==> config.mk <==
export PLATFORM = ihp-sg13g2
export DESIGN_NAME = memory_bus_arbiter
export DESIGN_NICKNAME = d
export VERILOG_FILES = /design/src/rtl/memory_bus_arbiter.sv
export SDC_FILE = /design/constraint.sdc
export NUM_CORES = 1
export LEC_CHECK = 0
export ABC_AREA = 1
export BUFFER_PORTS_ARGS = -buffer_cell sg13g2_buf_2
export CORE_MARGIN = 20
export CORE_UTILIZATION = 30
export CTS_BUF_LIST = sg13g2_buf_8
export DETAILED_ROUTE_END_ITERATION = 6
export PLACE_DENSITY = 0.66
export SYNTH_ARGS = -nofsm -noshare
export SYNTH_HDL_FRONTEND = slang
export SYNTH_SLANG_ARGS = --single-unit
==> constraint.sdc <==
create_clock -name clk -period 3.9 [get_ports clk]
set_clock_uncertainty 0.1 [all_clocks]
set_input_delay 0.39 -clock clk [delete_from_list [all_inputs] [get_ports clk]]
set_output_delay 0.39 -clock clk [all_outputs]
set_load 0.01 [all_outputs]
==> src/rtl/memory_bus_arbiter.sv <==
// Round-robin arbiter granting one of fetch/load/store requesters a single
// outstanding DRAM transaction. Optional watchdog: define MEM_ARB_TIMEOUT_EN.
module memory_bus_arbiter #(
  parameter int unsigned ADDR_W         = 21,
  parameter int unsigned DATA_W         = 64,
  parameter int unsigned TIMEOUT_CYCLES = 255
) (
  input  logic                clk,
  input  logic                reset,
  input  logic [2:0]          req_valid,
  input  logic [2:0]          req_write,
  input  logic [3*ADDR_W-1:0] req_addr,
  input  logic [3*DATA_W-1:0] req_wdata,
  output logic [2:0]          req_ready,
  output logic [2:0]          rsp_valid,
  output logic [DATA_W-1:0]   rsp_rdata,
  output logic                rsp_error,
  output logic                mem_req_valid,
  input  logic                mem_req_ready,
  output logic                mem_req_write,
  output logic [ADDR_W-1:0]   mem_req_addr,
  output logic [DATA_W-1:0]   mem_req_wdata,
  input  logic                mem_rsp_valid,
  input  logic [DATA_W-1:0]   mem_rsp_rdata
);

  typedef enum logic [1:0] {IDLE, ISSUE, WAIT_RSP} state_e;

  state_e              state_q, state_d;
  logic [1:0]          rr_ptr_q, rr_ptr_d;
  logic [1:0]          owner_q, owner_d;
  logic                write_q, write_d;
  logic [ADDR_W-1:0]   addr_q, addr_d;
  logic [DATA_W-1:0]   wdata_q, wdata_d;
  logic                mem_req_valid_q, mem_req_valid_d;
  logic [2:0]          rsp_valid_q, rsp_valid_d;
  logic [DATA_W-1:0]   rsp_rdata_q, rsp_rdata_d;
  logic                rsp_error_q, rsp_error_d;
  logic [2:0]          req_ready_c;

  logic [ADDR_W-1:0]   addr_a  [3];
  logic [DATA_W-1:0]   wdata_a [3];
  logic                grant_c;
  logic [1:0]          grant_idx_c;
  logic [1:0]          scan_idx_c;
  logic [2:0]          scan_sum_c;

`ifdef MEM_ARB_TIMEOUT_EN
  localparam int unsigned CNT_W = $clog2(TIMEOUT_CYCLES + 1);
  logic [CNT_W-1:0]    cnt_q, cnt_d;
`else
  logic unused_timeout;
  assign unused_timeout = (TIMEOUT_CYCLES == 0);
`endif

  for (genvar g = 0; g < 3; g++) begin : g_slice
    assign addr_a[g]  = req_addr[g*ADDR_W +: ADDR_W];
    assign wdata_a[g] = req_wdata[g*DATA_W +: DATA_W];
  end

  // First requesting slot at or after rr_ptr, wrapping mod 3
  always_comb begin
    grant_c     = 1'b0;
    grant_idx_c = 2'd0;
    scan_idx_c  = 2'd0;
    scan_sum_c  = 3'd0;
    for (int k = 0; k < 3; k++) begin
      scan_sum_c = {1'b0, rr_ptr_q} + 3'(k);
      scan_idx_c = (scan_sum_c >= 3'd3) ? 2'(scan_sum_c - 3'd3) : scan_sum_c[1:0];
      if (!grant_c && req_valid[scan_idx_c]) begin
        grant_c     = 1'b1;
        grant_idx_c = scan_idx_c;
      end
    end
  end

  always_ff @(posedge clk or posedge reset) begin
    if (reset) begin
      state_q         <= IDLE;
      rr_ptr_q        <= 2'd0;
      owner_q         <= 2'd0;
      write_q         <= 1'b0;
      addr_q          <= '0;
      wdata_q         <= '0;
      mem_req_valid_q <= 1'b0;
      rsp_valid_q     <= 3'd0;
      rsp_rdata_q     <= '0;
      rsp_error_q     <= 1'b0;
`ifdef MEM_ARB_TIMEOUT_EN
      cnt_q           <= '0;
`endif
    end else begin
      state_q         <= state_d;
      rr_ptr_q        <= rr_ptr_d;
      owner_q         <= owner_d;
      write_q         <= write_d;
      addr_q          <= addr_d;
      wdata_q         <= wdata_d;
      mem_req_valid_q <= mem_req_valid_d;
      rsp_valid_q     <= rsp_valid_d;
      rsp_rdata_q     <= rsp_rdata_d;
      rsp_error_q     <= rsp_error_d;
`ifdef MEM_ARB_TIMEOUT_EN
      cnt_q           <= cnt_d;
`endif
    end
  end

  always_comb begin
    state_d         = state_q;
    rr_ptr_d        = rr_ptr_q;
    owner_d         = owner_q;
    write_d         = write_q;
    addr_d          = addr_q;
    wdata_d         = wdata_q;
    mem_req_valid_d = mem_req_valid_q;
    rsp_valid_d     = 3'd0;
    rsp_rdata_d     = '0;
    rsp_error_d     = 1'b0;
    req_ready_c     = 3'd0;
`ifdef MEM_ARB_TIMEOUT_EN
    cnt_d           = cnt_q;
`endif
    unique case (state_q)
      IDLE: begin
        // Acceptance is a same-cycle pulse; masked while reset is held
        if (grant_c && !reset) begin
          req_ready_c     = 3'b001 << grant_idx_c;
          owner_d         = grant_idx_c;
          write_d         = req_write[grant_idx_c];
          addr_d          = addr_a[grant_idx_c];
          wdata_d         = wdata_a[grant_idx_c];
          rr_ptr_d        = (grant_idx_c == 2'd2) ? 2'd0 : grant_idx_c + 2'd1;
          mem_req_valid_d = 1'b1;
          state_d         = ISSUE;
`ifdef MEM_ARB_TIMEOUT_EN
          cnt_d           = '0;
`endif
        end
      end
      ISSUE: begin
        if (mem_req_ready) begin
          mem_req_valid_d = 1'b0;
          state_d         = WAIT_RSP;
        end
      end
      WAIT_RSP: begin
        if (mem_rsp_valid) begin
          rsp_valid_d = 3'b001 << owner_q;
          rsp_rdata_d = write_q ? '0 : mem_rsp_rdata;
          state_d     = IDLE;
        end
      end
      default: state_d = IDLE;
    endcase
`ifdef MEM_ARB_TIMEOUT_EN
    // A real response in the final cycle wins over the watchdog
    if (state_q == ISSUE || state_q == WAIT_RSP) begin
      cnt_d = cnt_q + CNT_W'(1);
      if (cnt_q == CNT_W'(TIMEOUT_CYCLES - 1) &&
          !(state_q == WAIT_RSP && mem_rsp_valid)) begin
        rsp_valid_d     = 3'b001 << owner_q;
        rsp_rdata_d     = '0;
        rsp_error_d     = 1'b1;
        mem_req_valid_d = 1'b0;
        state_d         = IDLE;
      end
    end
`endif
  end

  assign req_ready     = req_ready_c;
  assign rsp_valid     = rsp_valid_q;
  assign rsp_rdata     = rsp_rdata_q;
  assign rsp_error     = rsp_error_q;
  assign mem_req_valid = mem_req_valid_q;
  assign mem_req_write = write_q;
  assign mem_req_addr  = addr_q;
  assign mem_req_wdata = wdata_q;

endmodule
Yosys cells after proc, flatten, opt, wreduce, memory -nomap -nowiden --
Index checks and enable logic that the tools add are counted.
Word-level totals: input bits 329, output and inout port bits 158, logic and storage cells 81, flip-flop bits (word level) 160
Operators by class: eq/ne operators 6, shifts and indexed selects 2, bitwise logic cells 1, multiplexer cells 38, magnitude comparators 8, $add $sub $neg 6, reduce and logical (&&, ||, !) cells 11
Operators by type and width (number):
- 64-bit 2-to-1 mux | 5
- 64-bit binary-select mux with 2-bit select | 1
- 21-bit binary-select mux with 2-bit select | 1
- 21-bit 2-to-1 mux | 2
- 2-bit 2-to-1 mux | 10
- 2-bit by 3-bit < comparator with 1-bit output (second input constant) | 4
- 3-bit 2-to-1 mux | 4
- 1-bit 2-to-1 mux | 9
- 1-bit binary-select mux with 2-bit select | 4
- 3-bit by 2-bit >= comparator with 1-bit output (second input constant) | 2
- 2-bit != test (second input constant) | 3
- 2-bit case mux with 3 select lines | 1
- 3-bit AND reduction | 2
- 1-bit by 2-bit left shift with 3-bit output (first input constant) | 2
- 2-bit subtractor (second input constant) | 3
- 2-bit equality test (second input constant) | 2
- 2-bit by 1-bit adder with 3-bit output (second input constant) | 1
- 2-bit by 2-bit adder with 3-bit output (second input constant) | 1
- 3-bit >= comparator (second input constant) | 1
- 1-bit logical AND | 3
- 1-bit zero test | 3
- 2-bit inverter with 3-bit output | 1
- 2-bit by 1-bit adder with 2-bit output (second input constant) | 1
- 2-bit by 1-bit equality test with 1-bit output (second input constant) | 1
- 5 further kinds | 5

Longest topological paths before layout --
Gate-level depths: netlist of run 1.
word-level depth 15, gate-level depth with buffers 17, depth with buffers taken out 12

Least setup slack after synthesis of run 1 --
OpenSTA, ideal clock, no wires.
kind input to output, start input port req_valid[2], end output port req_ready[0], arrival time 1.146 ns, data required time 3.410 ns, path buffers 2, setup slack 2.264 ns, cell stages on the path 11, cell sequence inv_1 -> nor2_1 -> nor2_1 -> nand2_2 -> nand2_1 -> nand2_2 -> a21oi_1 -> buf_4 -> buf_8 -> nand2_1 -> nor2_1
Between the ends: longest elaborated chain between the ends 12, elaborated cells on any way between the ends 20, those cells by class shift: 1; mux: 14; reduce/logical: 5
Ends and longest elaborated chain:
- from (decl) | RTL line 10 | input logic [2:0] req_valid,
- 1-bit binary-select mux with 2-bit select | RTL line 70 | if (!grant_c && req_valid[scan_idx_c]) begin
- 1-bit 2-to-1 mux (implied by the code) | RTL line 70
- 1-bit 2-to-1 mux | RTL line 70
- 1-bit zero test | RTL line 70
- 1-bit logical AND | RTL line 70
- 1-bit 2-to-1 mux | RTL line 70
- 1-bit zero test | RTL line 70
- 1-bit logical AND | RTL line 70
- 2-bit 2-to-1 mux or 1-bit 2-to-1 mux (tied branches) | RTL line 70
- 1-bit by 2-bit left shift with 3-bit output or 1-bit logical AND (tied branches) | RTL line 128, 127
- 3-bit 2-to-1 mux * | RTL line 127 | if (grant_c && !reset) begin
- 3-bit 2-to-1 mux * | RTL line 124 | unique case (state_q)
- to (decl) | RTL line 14 | output logic [2:0] req_ready,
Every way passes the cells marked *; elsewhere a longest branch is shown, timed or not. The select of a mux whose other input is x is not followed.

==> impl.org, run 1 <==
** Finish
- Final non-filler cell total :: 1,818
- 0 antenna diodes ended up in the layout.
- In the final design database the tool counted roughly 2,100 nets.
- With fillers left out, the area of the finished cells amounts to between 0.02 and 0.025 mm^2.
- Fin util :: 40.2%
- Synthesis-to-layout area growth :: 32.2%
- In the final layout, the share of cells above drive strength 1 is a little over a third.

** Global routing
- Across every metal layer, demand over resource in global routing totals 8.96%.
- The total overflow left after global routing is 0.
- The initial antenna violation count was 0.
- Largest net degree at the start of global routing :: 17
- The first global-routing pass estimated ~78,000 um of wire.
- The via count of the first global-routing pass was between 10,000 and 15,000.

** Timing
- Count of final hold-check violations :: 0
- Setup total negative slack :: 0 ps
- The final count of pins violating max slew is 0.
- Relative slew slack :: 84.1%
- Setup repair after global routing left no endpoint under its margin.
- Final setup viols :: 0
- Max-fanout violation count :: 1
- Tcrit/Tclk final :: between 60% and 70%
- For the pin with the worst max-slew slack, the measured transition is roughly 400 ps.
- Timing would allow up to approximately 0.40 GHz.
- Time the final worst path needs with I/O delays and setup :: 2470 ps

** Floorplanning
- Core Footprint :: roughly 0.055 mm^2
- Measured along the x axis, the die boundary spans between 200 and 300 um.
- Initial Utilization :: a little under a third
- The flow inserted 0 tap cells.
- Row Count :: 62
- The floorplan step defined a die boundary enclosing roughly 0.077 mm^2.
- Pin placement for this block handled a little under 500 I/O pins.
- Die Ht :: between 200 and 300 um

** Setup path
- Critical path cell sequence :: xnor2_1 -> nand2_1 -> nand2_2 -> nand2_1 -> nand2_2 -> a21oi_1 -> buf_2 -> nand2_1 -> nor2_1 -> buf_2
- Startpoint Class :: flop
- FF-to-FF path depth :: 13
- Reg2reg end :: mem_req_addr[10]
- Crit-path max FO :: 7
- For this run, the slowest stage of the critical path takes approximately 340 ps.
- In this run the critical register-to-register path is launched from owner_q[0].
- Worst setup path class :: flop to primary output
- Most used cell, CP :: sg13g2_nand2_1
- Reg-to-reg slack, setup :: ~1500 ps
- On the critical path, the stage with the largest delay is an instance of sg13g2_a21oi_1.
- The worst setup path is captured at a primary output.
- Data on the critical path arrives at its endpoint at 1980 ps.
- Number of buffer and inverter stages on the critical path :: 2
- Cell family with the largest share of critical-path delay :: simple AND/OR/NAND/NOR gates
- STA puts the critical path data required time at about 3400 ps.

** Min path
- Cells on Worst Hold Path :: 3
- Path class of the lowest-slack min-delay path :: input port to flop
- For hold timing, the worst endpoint is rsp_rdata[39].
- Hold path start :: mem_rsp_rdata[39]

** Outcome
- Failing checks :: fanout limit
- The flow ran to the end, but the final reports show violations.

** Drt
- Number of design rule violations left after detail routing :: 0
- Dividing the detail-routed wire length by the instance count gives slightly below 30 um.
- Via/cell ratio :: approximately 5.4
- Iteration count of the initial detailed-routing pass :: 4
- Overall via count from detail_route :: between 9,000 and 10,000
- Summed over all layers, the routed wires come to approximately 54,000 um.
- Once detail routing completed, the nets flagged for antenna violations numbered 0.
- The detailed router finished its first iteration with around 430 violations.

** Clocking
- Sinks on Clock Net :: 159
- Buffers inserted during clock tree synthesis total between 40 and 50.
- Hold repair after CTS inserted 0 buffers.
- The clock passes through at most 3 buffers.
- In this run the post-CTS setup repair buffer count came out at 0.
- Total number of H-tree levels :: 5
- Gates resized during post-CTS repair numbered 0.
- For the worst-skew pair, the clock arrives at the later sink with an insertion delay of about 300 ps.
- Clock slew at reported path FFs :: roughly 30 ps
- Clock tree synthesis selected as its root buffer the cell sg13g2_buf_8.
- TritonCTS built the clock tree.

** Place
- Placed Instances :: 1,768
- Instance area at placement :: 0.0211 mm^2
- Sum of net half-perimeters after detailed placement :: around 45,000 um
- # port buffers :: 485
- RD Place Congestion :: ~0.64

** Power
- Worst ir drop on vdd :: slightly above 6000 uV
- Total power divided by cell area :: between 300 and 400 mW/mm^2
- For this design the static power due to leakage is between 2000 and 2500 nW.

** Job
- Count of maximum capacitance violations :: 0

** Synth
- The mapped netlist covers 0.0169 mm^2.
- After synthesis, flip-flops and latches occupy between 40 and 50% of the total area.
- When the netlist entered floorplanning its net count stood at ~1,600.
- For this run, the number of Yosys warnings is 1.
- Unique cell type count in the Yosys netlist :: 28
- Count of state elements after synthesis :: 159
- Cell count after synthesis :: roughly 1,200
- Avg Synthesized Cell Area :: roughly 14 um^2
## cell usage after synthesis
| library cell | instances | area share, % |
|---|---|---|
| sg13g2_a21o_1 | 3 | 0.23 |
| sg13g2_a21oi_1 | 47 | 2.5 |
| sg13g2_a21oi_2 | 41 | 3.5 |
| sg13g2_and3_1 | 1 | 0.075 |
| sg13g2_buf_1 | 30 | 1.3 |
| sg13g2_buf_16 | 5 | 1.3 |
| sg13g2_buf_2 | 34 | 1.8 |
| sg13g2_buf_4 | 11 | 0.95 |
| sg13g2_buf_8 | 15 | 2.1 |
| sg13g2_dfrbpq_1 | 159 | 46 |
| sg13g2_inv_1 | 245 | 7.9 |
| sg13g2_inv_2 | 1 | 0.043 |
| sg13g2_inv_4 | 2 | 0.13 |
| sg13g2_inv_8 | 1 | 0.11 |
| sg13g2_nand2_1 | 232 | 10 |
| sg13g2_nand2_2 | 45 | 2.9 |
| sg13g2_nand2b_1 | 1 | 0.054 |
| sg13g2_nand3_1 | 261 | 14 |
| sg13g2_nand3b_1 | 1 | 0.075 |
| sg13g2_nor2_1 | 8 | 0.34 |
| sg13g2_nor2_2 | 3 | 0.19 |
| sg13g2_nor2b_1 | 1 | 0.054 |
| sg13g2_nor3_1 | 65 | 3.5 |
| sg13g2_nor3_2 | 1 | 0.097 |
| sg13g2_nor4_1 | 3 | 0.19 |
| sg13g2_o21ai_1 | 4 | 0.22 |
| sg13g2_tielo | 1 | 0.043 |
| sg13g2_xnor2_1 | 1 | 0.086 |
## cells in the final DEF, fill, tap and decap left out
| master | n |
|---|---|
| sg13g2_nand3b_1 | 1 |
| sg13g2_nor4_1 | 3 |
| sg13g2_dfrbpq_1 | 159 |
| sg13g2_inv_2 | 1 |
| sg13g2_xnor2_1 | 1 |
| sg13g2_buf_1 | 152 |
| sg13g2_nor2b_1 | 1 |
| sg13g2_inv_8 | 1 |
| sg13g2_buf_8 | 49 |
| sg13g2_a21oi_1 | 47 |
| sg13g2_nand2b_1 | 1 |
| sg13g2_nor3_1 | 65 |
| sg13g2_nand2_2 | 45 |
| sg13g2_inv_4 | 2 |
| sg13g2_nand2_1 | 232 |
| sg13g2_buf_2 | 489 |
| sg13g2_nor2_1 | 8 |
| sg13g2_o21ai_1 | 4 |
| sg13g2_tielo | 1 |
| sg13g2_nor2_2 | 3 |
| sg13g2_and3_1 | 1 |
| sg13g2_a21oi_2 | 41 |
| sg13g2_nor3_2 | 1 |
| sg13g2_inv_1 | 246 |
| sg13g2_a21o_1 | 3 |
| sg13g2_nand3_1 | 261 |
## power breakdown
| part | switching, mW | total (mW) | internal, mW |
|---|---|---|---|
| clock | 0.522 | 1.44 | 0.920 |
| sequential | 0.189 | 3.18 | 3.00 |
| combinational | 2.05 | 3.27 | 1.21 |
## how the worst max path moves through the flow
stage            startpoint          endpoint  slack [ps]  cells after the start
5_1_grt          owner_q[0]  mem_req_wdata[2]        1160                     12
3_5_place_dp   req_valid[2]  mem_req_wdata[2]        1340                     14
2_1_floorplan         reset   mem_req_addr[0]         500                      1
4_1_cts          owner_q[0]  mem_req_wdata[2]        1400                     12
3_3_place_gp   req_valid[0]  mem_req_addr[10]        1440                     14
6_report         owner_q[0]      req_ready[0]        1430                     10
## routing by layer
metal   share of wire [%]  up-vias  GRT usage, %  wire length [um]
Metal1                  -     5132             -                 -
Metal2                 47     4478          19.9             25500
Metal3                 50      159          16.1             27100
Metal4                2.2        2         0.252              1160
Metal5             0.0074        -             0                 4
## logic make-up after synthesis
| group | synth area share [%] |
|---|---|
| and+or+nand+nor | 31.5 |
| buffers and inverters | 15.7 |
| xor gates and xnor gates | 0.0860 |
| DFF | 46.2 |
| AOI/OAI and AO/OA | 6.50 |
| other | 0.0430 |
## registers in the layout (all words and copies together), names as in the netlist
name	count
mem_req_wdata	64
rsp_rdata	64
mem_req_addr	21
rsp_valid	3
owner_q	2
state_q	2
mem_req_valid	1
mem_req_write	1
rr_ptr_q	1
## per-stage QoR
| stage | worst slack, ps | hold WS, ps | power (mW) |
|---|---|---|---|
| 6_report | 1430 | 135 | 7.90 |
| 5_1_grt | 1160 | 93.2 | 8.43 |
| 4_1_cts | 1400 | 103 | 7.95 |
| 3_5_place_dp | 1340 | 184 | 6.49 |
| 3_3_place_gp | 1440 | 182 | 6.42 |
| 2_1_floorplan | 496 | 164 | 5.54 |
## worst min-delay path: stages
cell and delay [ps]:
sg13g2_buf_2 60, sg13g2_inv_1 30, sg13g2_nor3_1 30
## cell type report
class,count,area [um^2]
Inverter,249,1380
Clock buffer,49,1160
Fill cell,3586,33200
Multi-Input combinational cell,718,6420
Timing Repair Buffer,641,5540
Clock inverter,1,5.44
Sequential cell,159,7790
Tie cell,1,7.26
Note: power is estimated with default switching activity, not from simulation.
==> run 2: changes to the inputs <==
--- a/config.mk
+++ b/config.mk
@@ -5,7 +5,7 @@
 export SDC_FILE = /design/constraint.sdc
 export NUM_CORES = 1
 export LEC_CHECK = 0
-export ABC_AREA = 1
+export ABC_AREA = 0
 export BUFFER_PORTS_ARGS = -buffer_cell sg13g2_buf_2
 export CORE_MARGIN = 20
 export CORE_UTILIZATION = 30
==> constraint.sdc (replaced) <==
create_clock -name clk -period 2.25 [get_ports clk]
set_clock_uncertainty 0.1 [all_clocks]
set_input_delay 0.225 -clock clk [delete_from_list [all_inputs] [get_ports clk]]
set_output_delay 0.225 -clock clk [all_outputs]
set_load 0.01 [all_outputs]
==> run 2 against run 1 <==
  * The run still ends with fanout limit unresolved
  * Sequential share of layout area down 4.4 points
  * Largest cell class is now multi-input combinational cells
  * Highest routed layer unchanged
  * Critical path depth down 1
  * Largest power group is now sequential cells
  * Synthesized cell count up 2.8%
  * Power up 50%
  * Critical endpoint is now rsp_rdata[16]
  * Cell count up 7.2%
==> impl.org, run 2 <==
** Outcome
- Run status :: finished with violations
- The final reports fail on fanout limit.

** Setup path
- In this design, the largest share of critical-path delay is due to buffers and inverters.
- By instance count, the cell type seen most on the critical path is sg13g2_buf_1.
- The critical path in this run is classified as input port to flop.
- The signal on the critical path passes through dlygate4sd3_1 -> buf_2 -> nand3b_1 -> nor2_1 -> buf_8 -> buf_1 -> buf_1 -> buf_1 -> and2_1.
- Startpoint Class :: input port
- Of all nets on the critical path, the largest fanout is 8.
- Category of the worst setup path capture point :: flop
- For this design, the slowest cell found on the critical path is sg13g2_dlygate4sd3_1.
- Number of buffer and inverter stages on the critical path :: 6
- In this design, the stage delay of the slowest critical-path cell is between 300 and 400 ps.
- Arrival time worst endpoint :: ~2000 ps
- CP required :: between 2000 and 2500 ps

** Power
- Static Leakage :: approximately 2400 nW
- Total power divided by cell area :: 466 mW/mm^2
- Worst ir drop on vdd :: around 5000 uV

** Drt
- Number of design rule violations left after detail routing :: 0
- In this run, the number of DRC markers left after iteration 0 of detailed routing was between 700 and 800.
- Before antenna repair, the detailed router went through 5 iterations.
- Antenna violation net count after detailed routing :: 0
- Via/cell ratio :: slightly below 6
- After detailed routing, the average wire length per cell comes to approximately 33 um.
- The routed layout has approximately 12,000 vias.
- The final layout contains routed wiring with a total length of about 64,000 um.

** Finish
- In the final layout, flip-flops and latches occupy around 0.008 mm^2.
- Commonest non-fill, non-tap cell in the layout :: sg13g2_buf_2
- The area growth from synthesis to layout is 35.5%.
- Area occupied by multi-input gates :: between 0.008 and 0.009 mm^2
- Share of cells above drive strength 1 :: 28.8%
- Leaving out fill and tap cells, the most frequent cells in the layout are 497 x sg13g2_buf_2, 191 x sg13g2_buf_1, 177 x sg13g2_inv_1, 159 x sg13g2_dfrbpq_1, 150 x sg13g2_and2_1.
- The repair_antennas step left the layout with diodes totalling 0.
- Final #Nets :: around 2,300
- Fillers :: approximately 3,800

** Global routing
- Number of global-route vias before repair :: around 12,000
- Entering global routing, the biggest net connects 17 pins.
- Global-route wire length before repair :: ~90,000 um
- Combined global-route utilization of all metal layers :: about a tenth
- The total overflow left after global routing is 0.
- Initial antenna violation count :: 0

** Place
- Routability-driven placement finished with a final weighted congestion of between 0.6 and 0.7.
- Buffers placed on the I/O ports in this run total a little under 500.
- After legalization and detailed placement, the total HPWL measured between 50,000 and 60,000 um.

** Synth
- Cell count after synthesis :: ~1,300
- Count of state elements after synthesis :: ~160
- The largest total area in the synthesized netlist belongs to sg13g2_dfrbpq_1.
- Ranked by total cell area, the synthesized netlist is headed by sg13g2_dfrbpq_1 41%, sg13g2_and2_1 7.2%, sg13g2_a221oi_1 6.6%, sg13g2_a21o_1 5.8%, sg13g2_or3_1 5.8%.
- Synthesis warning total :: 1
- After synthesis the cells add up to 0.0188 mm^2.
- Among all cell types in the netlist, the one instantiated most often is sg13g2_inv_1.
- For this run, the leading register cell type out of synthesis is sg13g2_dfrbpq_1.
- Net count of the mapped netlist :: ~1,600
- Avg Synthesized Cell Area :: roughly 15 um^2
- The netlist uses 27 different library cells.
- Share of the yosys chip area belonging to registers :: between 40% and 50%
- In this run the biggest area consumer among cell types represents 41.4% of the synthesized area.
- The commonest cells after synthesis are 177 x sg13g2_inv_1, 159 x sg13g2_dfrbpq_1, 150 x sg13g2_and2_1.

** Timing
- Tcrit/Tclk final :: between 80% and 90%
- Time the final worst path needs with I/O delays and setup :: 1890 ps
- For the pin with the worst max-slew slack, the measured transition is 397 ps.
- Setup total negative slack on the finished layout was measured at 0 ps.
- The number of max-fanout violations in the final report came to 1.
- Final number of max-transition violations :: 0
- The number of hold violations in the final report is 0.
- Relative slew slack :: a little over four fifths
- For this run, the top clock speed supported by timing is between 0.5 and 0.6 GHz.
- Final setup viols :: 0
- RSZ-0062 raised after global routing :: no
- Final hold analysis gives a worst-case slack of 80.7 ps.

** Clocking
- Clock slew at reported path FFs :: around 30 ps
- CTS Root Buffer Type :: sg13g2_buf_8
- Number of buffers between clock root and the deepest sink :: 3
- In this run the number of H-tree levels came out at 5.
- Insertion delay to the later sink of the worst-skew pair :: roughly 320 ps
- Sinks on Clock Net :: ~160
- TritonCTS built the clock tree.
- CTS buffer count :: 49
- Once the clock tree was built, the resizer swapped 0 gates to a different size.

** Floorplanning
- Floorplan die area :: between 0.08 and 0.09 mm^2
- Count of pins on the block boundary :: approximately 490
- The core region is ~0.061 mm^2.
- Tapcells :: 0
- From bottom edge to top edge, the die measures just under 300 um.
- Initial Utilization :: between 30 and 40%
- Row Count :: between 60 and 70
- The floorplan step set the die width to 290 um.

** Job
- Across the run, the number of max-cap violations was 0.

** Min path
- Path class of the lowest-slack min-delay path :: input port to flop
run 2: cell types whose count changed after synthesis, sizes merged, moves of 4 or more:
cell,previous run,this run
a21oi,88,94
inv,249,178
nor2,11,7
nand3,261,0
a221oi,0,86
buf,95,122
and2,0,150
o21ai,4,93
nand2b,1,91
or3,0,86
a21o,3,86
nand2,277,2
nor3,66,92
run 2: what timing repair did:
| action | 4_1_cts | 5_1_grt |
|---|---|---|
| endpoints found under the setup margin | 0 | 0 |
| setup buffers | 0 | 0 |
| hold buffers | 66 | 0 |
| hold endpoints to repair | 65 | 0 |
run 2: logic make-up (layout without fill, tap and decap cells):
kind of cell | count (synthesis) | count (layout) | synth area share (%)
and+or+nand+nor | 437 | 437 | 22.9
DFF | 159 | 159 | 41.4
buffers and inverters | 300 | 993 | 14.2
AOI/OAI and AO/OA | 359 | 359 | 21.5
other | 1 | 1 | 0.0386
run 2: metrics by stage:
stage	power, mW	setup slack (ps)	cells	utilization [%]	area (um^2)
after CTS	11.9	472	1949	41.5	25500
after global routing	12.5	365	1949	41.5	25500
after floorplan	7.82	338	1256	-	18800
after global placement	9.20	481	1832	37.8	23200
after detailed placement	9.28	443	1833	37.8	23200
final	11.9	357	1949	41.5	25500
run 2: layout make-up:
cell class,instances,share of cell area (%)
tie cells,1,0.0285
clock inverters,1,0.0214
flip-flops and latches,159,30.6
clock buffers,49,4.54
inverters,178,3.82
multi-input cells,796,32.8
repair buffers,765,28.3
run 2: power by group:
group | switching [mW] | internal [mW] | total (mW)
combinational | 2.07 | 1.84 | 3.91
clock | 0.947 | 1.60 | 2.54
sequential | 0.358 | 5.07 | 5.43
total | 3.37 | 8.50 | 11.9
run 2: per-layer routing:
| layer | track usage [%] | wire length, um |
|---|---|---|
| Metal3 | 15.2 | 28100 |
| Metal2 | 24.0 | 33100 |
| Metal4 | 0.381 | 2810 |
| Metal5 | 0 | 23 |
run 2: worst paths after layout:
kind,from,to,slack (ps),cells after the start
worst min-delay path,reset,state_q[0],80,4
worst min register to register,owner_q[1],rsp_valid[0],190,1
worst max register to register,state_q[1],rsp_rdata[16],400,7
max in group asynchronous,reset,rsp_rdata[37],1210,5
worst max-delay path,mem_rsp_valid,rsp_rdata[16],360,9
min in group asynchronous,reset,mem_req_wdata[28],270,3
run 2: worst min-delay path, stage by stage:
cell,delay [ps]
sg13g2_buf_2,90
sg13g2_nor3_1,50
sg13g2_a21oi_1,60
sg13g2_nor2_1,40
==> run 3: changes to the inputs <==
==> constraint.sdc (replaced) <==
create_clock -name clk -period 1.71 [get_ports clk]
set_clock_uncertainty 0.1 [all_clocks]
set_input_delay 0.171 -clock clk [delete_from_list [all_inputs] [get_ports clk]]
set_output_delay 0.171 -clock clk [all_outputs]
set_load 0.01 [all_outputs]
==> run 3 against run 2 <==
  * The run still ends with fanout limit unresolved
  * Die area unchanged
  * Hold slack got worse by 45 ps
  * Sequential power increased by 31%
  * First-iteration DRC count decreased by 16%
  * Count of clock-buffer cells in the layout unchanged
  * Combinational power increased by 34%
  * Flip-flop and latch count unchanged
  * Cell count increased by 0.51%
  * Sequential share of layout area decreased by 0.33 points
  * Global-route usage decreased by 0.081 points
  * Power increased by 32%
  * Clock power increased by 30%
==> impl.org, run 3 (same netlist as run 2, synthesis figures left out) <==
** Setup path
- The signal on the critical path passes through nand3b_1 -> and3_1 -> buf_4 -> o21ai_1 -> inv_1 -> buf_2.
- Category of the worst setup path capture point :: primary output
- Startpoint Class :: flop
- CP required :: about 1400 ps
- Largest incremental delay on the critical path :: about 270 ps
- For the worst setup path, the data arrival time is between 1000 and 1500 ps.
- The largest individual stage delay along the critical path comes from the cell sg13g2_dfrbpq_1.
- The worst setup path is of the flop to primary output kind.
- FF-to-FF path depth :: 7
- Crit-path max FO :: 8

** Place
- Input and output buffers added on the ports amount to about 490.
- Sum of net half-perimeters after detailed placement :: just over 50,000 um
- At the end of routability-driven placement, the weighted congestion stood at just over 0.6.
- Placed Instances :: 1,842
- Summing all placed instances gives a cell area of about 0.024 mm^2.

** Finish
- For this run, the number of standard cells in the final layout without fillers is between 1,500 and 2,000.
- Commonest non-fill, non-tap cell in the layout :: sg13g2_buf_2
- Most frequent cells in the layout :: 523 x sg13g2_buf_2, 177 x sg13g2_inv_1, 160 x sg13g2_buf_1, 159 x sg13g2_dfrbpq_1, 150 x sg13g2_and2_1
- Synthesis-to-layout area growth :: 37.0%
- Share of cells above drive strength 1 :: between 30% and 40%
- ANT cells :: 0
- Final #Nets :: ~2,300
- After routing the design area is 0.0258 mm^2.

** Timing
- Final number of max-transition violations :: 0
- Setup violations remaining at the end of the flow were counted as 0.
- Tcrit/Tclk final :: 89.5%
- Setup repair after global routing left no endpoint under its margin.
- For this run, the top clock speed supported by timing is between 0.6 and 0.7 GHz.
- Time the final worst path needs with I/O delays and setup :: roughly 1500 ps
- The number of hold violations in the final report is 0.
- Summed over all failing endpoints, the final setup total negative slack is 0 ps.
- At the pin with the least slew margin, the transition time is 265 ps.
- The number of max-fanout violations in the final report came to 1.
- In this run the tightest slew margin relative to its limit is 89.4%.

** Drt
- Number of design rule violations left after detail routing :: 0
- Total detailed-routing wirelength :: ~63,000 um
- DRC marker count from the first detailed-route iteration :: between 600 and 700
- Dividing the detail-routed via count by the number of cells gives 5.83.
- Routed wirelength normalized by instance count :: ~32 um
- Overall via count from detail_route :: about 11,000
- Antenna violation net count after detailed routing :: 0
- Iteration count of the initial detailed-routing pass :: 5

** Floorplanning
- The die covers 0.0843 mm^2.
- Horizontal die dimension :: between 200 and 300 um
- The die is around 290 um tall.
- Tapcells :: 0
- The floorplan step defined a core boundary enclosing 0.0614 mm^2.
- The initial utilization of the core area, before any placement, comes to between 30% and 40%.
- about 490 I/O pins were placed.
- The floorplan has 65 rows.

** Clocking
- Sinks on Clock Net :: 159
- The clock tree synthesis step divided the H-tree into 5 levels.
- For the worst-skew pair, the clock arrives at the later sink with an insertion delay of between 300 and 400 ps.
- The number of gates resized after CTS was 0.
- The tree is rooted in a sg13g2_buf_8.
- For this design, the CTS-stage hold fixing added between 60 and 70 buffers.
- The number of setup buffers added after CTS is 0.
- In this run, CTS created clock tree buffers numbering between 40 and 50.
- Number of buffers between clock root and the deepest sink :: 3
- TritonCTS clock tree :: built
- Clock slew at reported path FFs :: around 30 ps

** Power
- The completed layout was analyzed and its total power is 15.7 mW.
- Total power divided by cell area :: 608 mW/mm^2
- IR analysis of the VDD net gives a maximum drop of about 14,000 uV.
- Static Leakage :: around 2400 nW

** Outcome
- The final reports fail on fanout limit.
- The run finished, with violations left.

** Global routing
- Combined global-route utilization of all metal layers :: 9.57%
- The initial antenna violation count was 0.
- Remaining global-route overflow :: 0
- The via count of the first global-routing pass was between 10,000 and 15,000.
- Largest net degree at the start of global routing :: 17
- The first global-routing pass estimated around 91,000 um of wire.

** Min path
- Counting instances, the worst hold path has a depth of 4.
- Path class of the lowest-slack min-delay path :: input port to flop

** Job
- The tool flagged a number of max-cap violations equal to 0.
[run 3: final cells by class]
type | count | area [um^2]
multi-input cells | 796 | 8350
clock inverters | 1 | 5.44
tie cells | 1 | 7.26
flip-flops and latches | 159 | 7790
clock buffers | 49 | 1160
repair buffers | 775 | 7480
fillers | 3849 | 35700
inverters | 178 | 976
[run 3: per-layer routing]
| metal | wire length [um] | vias up | global-route usage, % |
|---|---|---|---|
| Metal1 | - | 5778 | - |
| Metal4 | 2050 | 8 | 0.279 |
| Metal5 | 69 | - | 0 |
| Metal3 | 29200 | 324 | 15.9 |
| Metal2 | 32200 | 5302 | 22.8 |
[run 3: worst paths after layout]
check,start,to,slack [ps]
min,reset,state_q[0],40
min in group asynchronous,reset,mem_req_wdata[30],180
max in group asynchronous,reset,mem_req_wdata[58],840
max,rr_ptr_q[0],req_ready[0],180
min reg2reg,owner_q[1],rsp_valid[0],180
max reg2reg,rr_ptr_q[0],mem_req_wdata[44],210
[run 3: power by group]
group | total [mW] | switching [mW] | internal, mW
Sequential | 7.11 | 0.442 | 6.67
Combinational | 5.24 | 2.72 | 2.53
Clock | 3.31 | 1.21 | 2.10
Total | 15.7 | 4.37 | 11.3
[run 3: per-stage QoR]
step	util [%]	setup slack, ps	hold WS (ps)
6_report	41.9	179	35.3
5_1_grt	41.9	53.9	14.5
4_1_cts	41.9	169	4.86
3_5_place_dp	38.3	139	178
3_3_place_gp	38.3	183	171
2_1_floorplan	-	537	152
[run 3: critical path, delay by kind of cell, from the launching register on]
family / cells / cell delay, ps
buffers and inverters: 3 / 330
DFF: 1 / 270
AOI/OAI and AO/OA: 1 / 70
and+or+nand+nor: 2 / 290
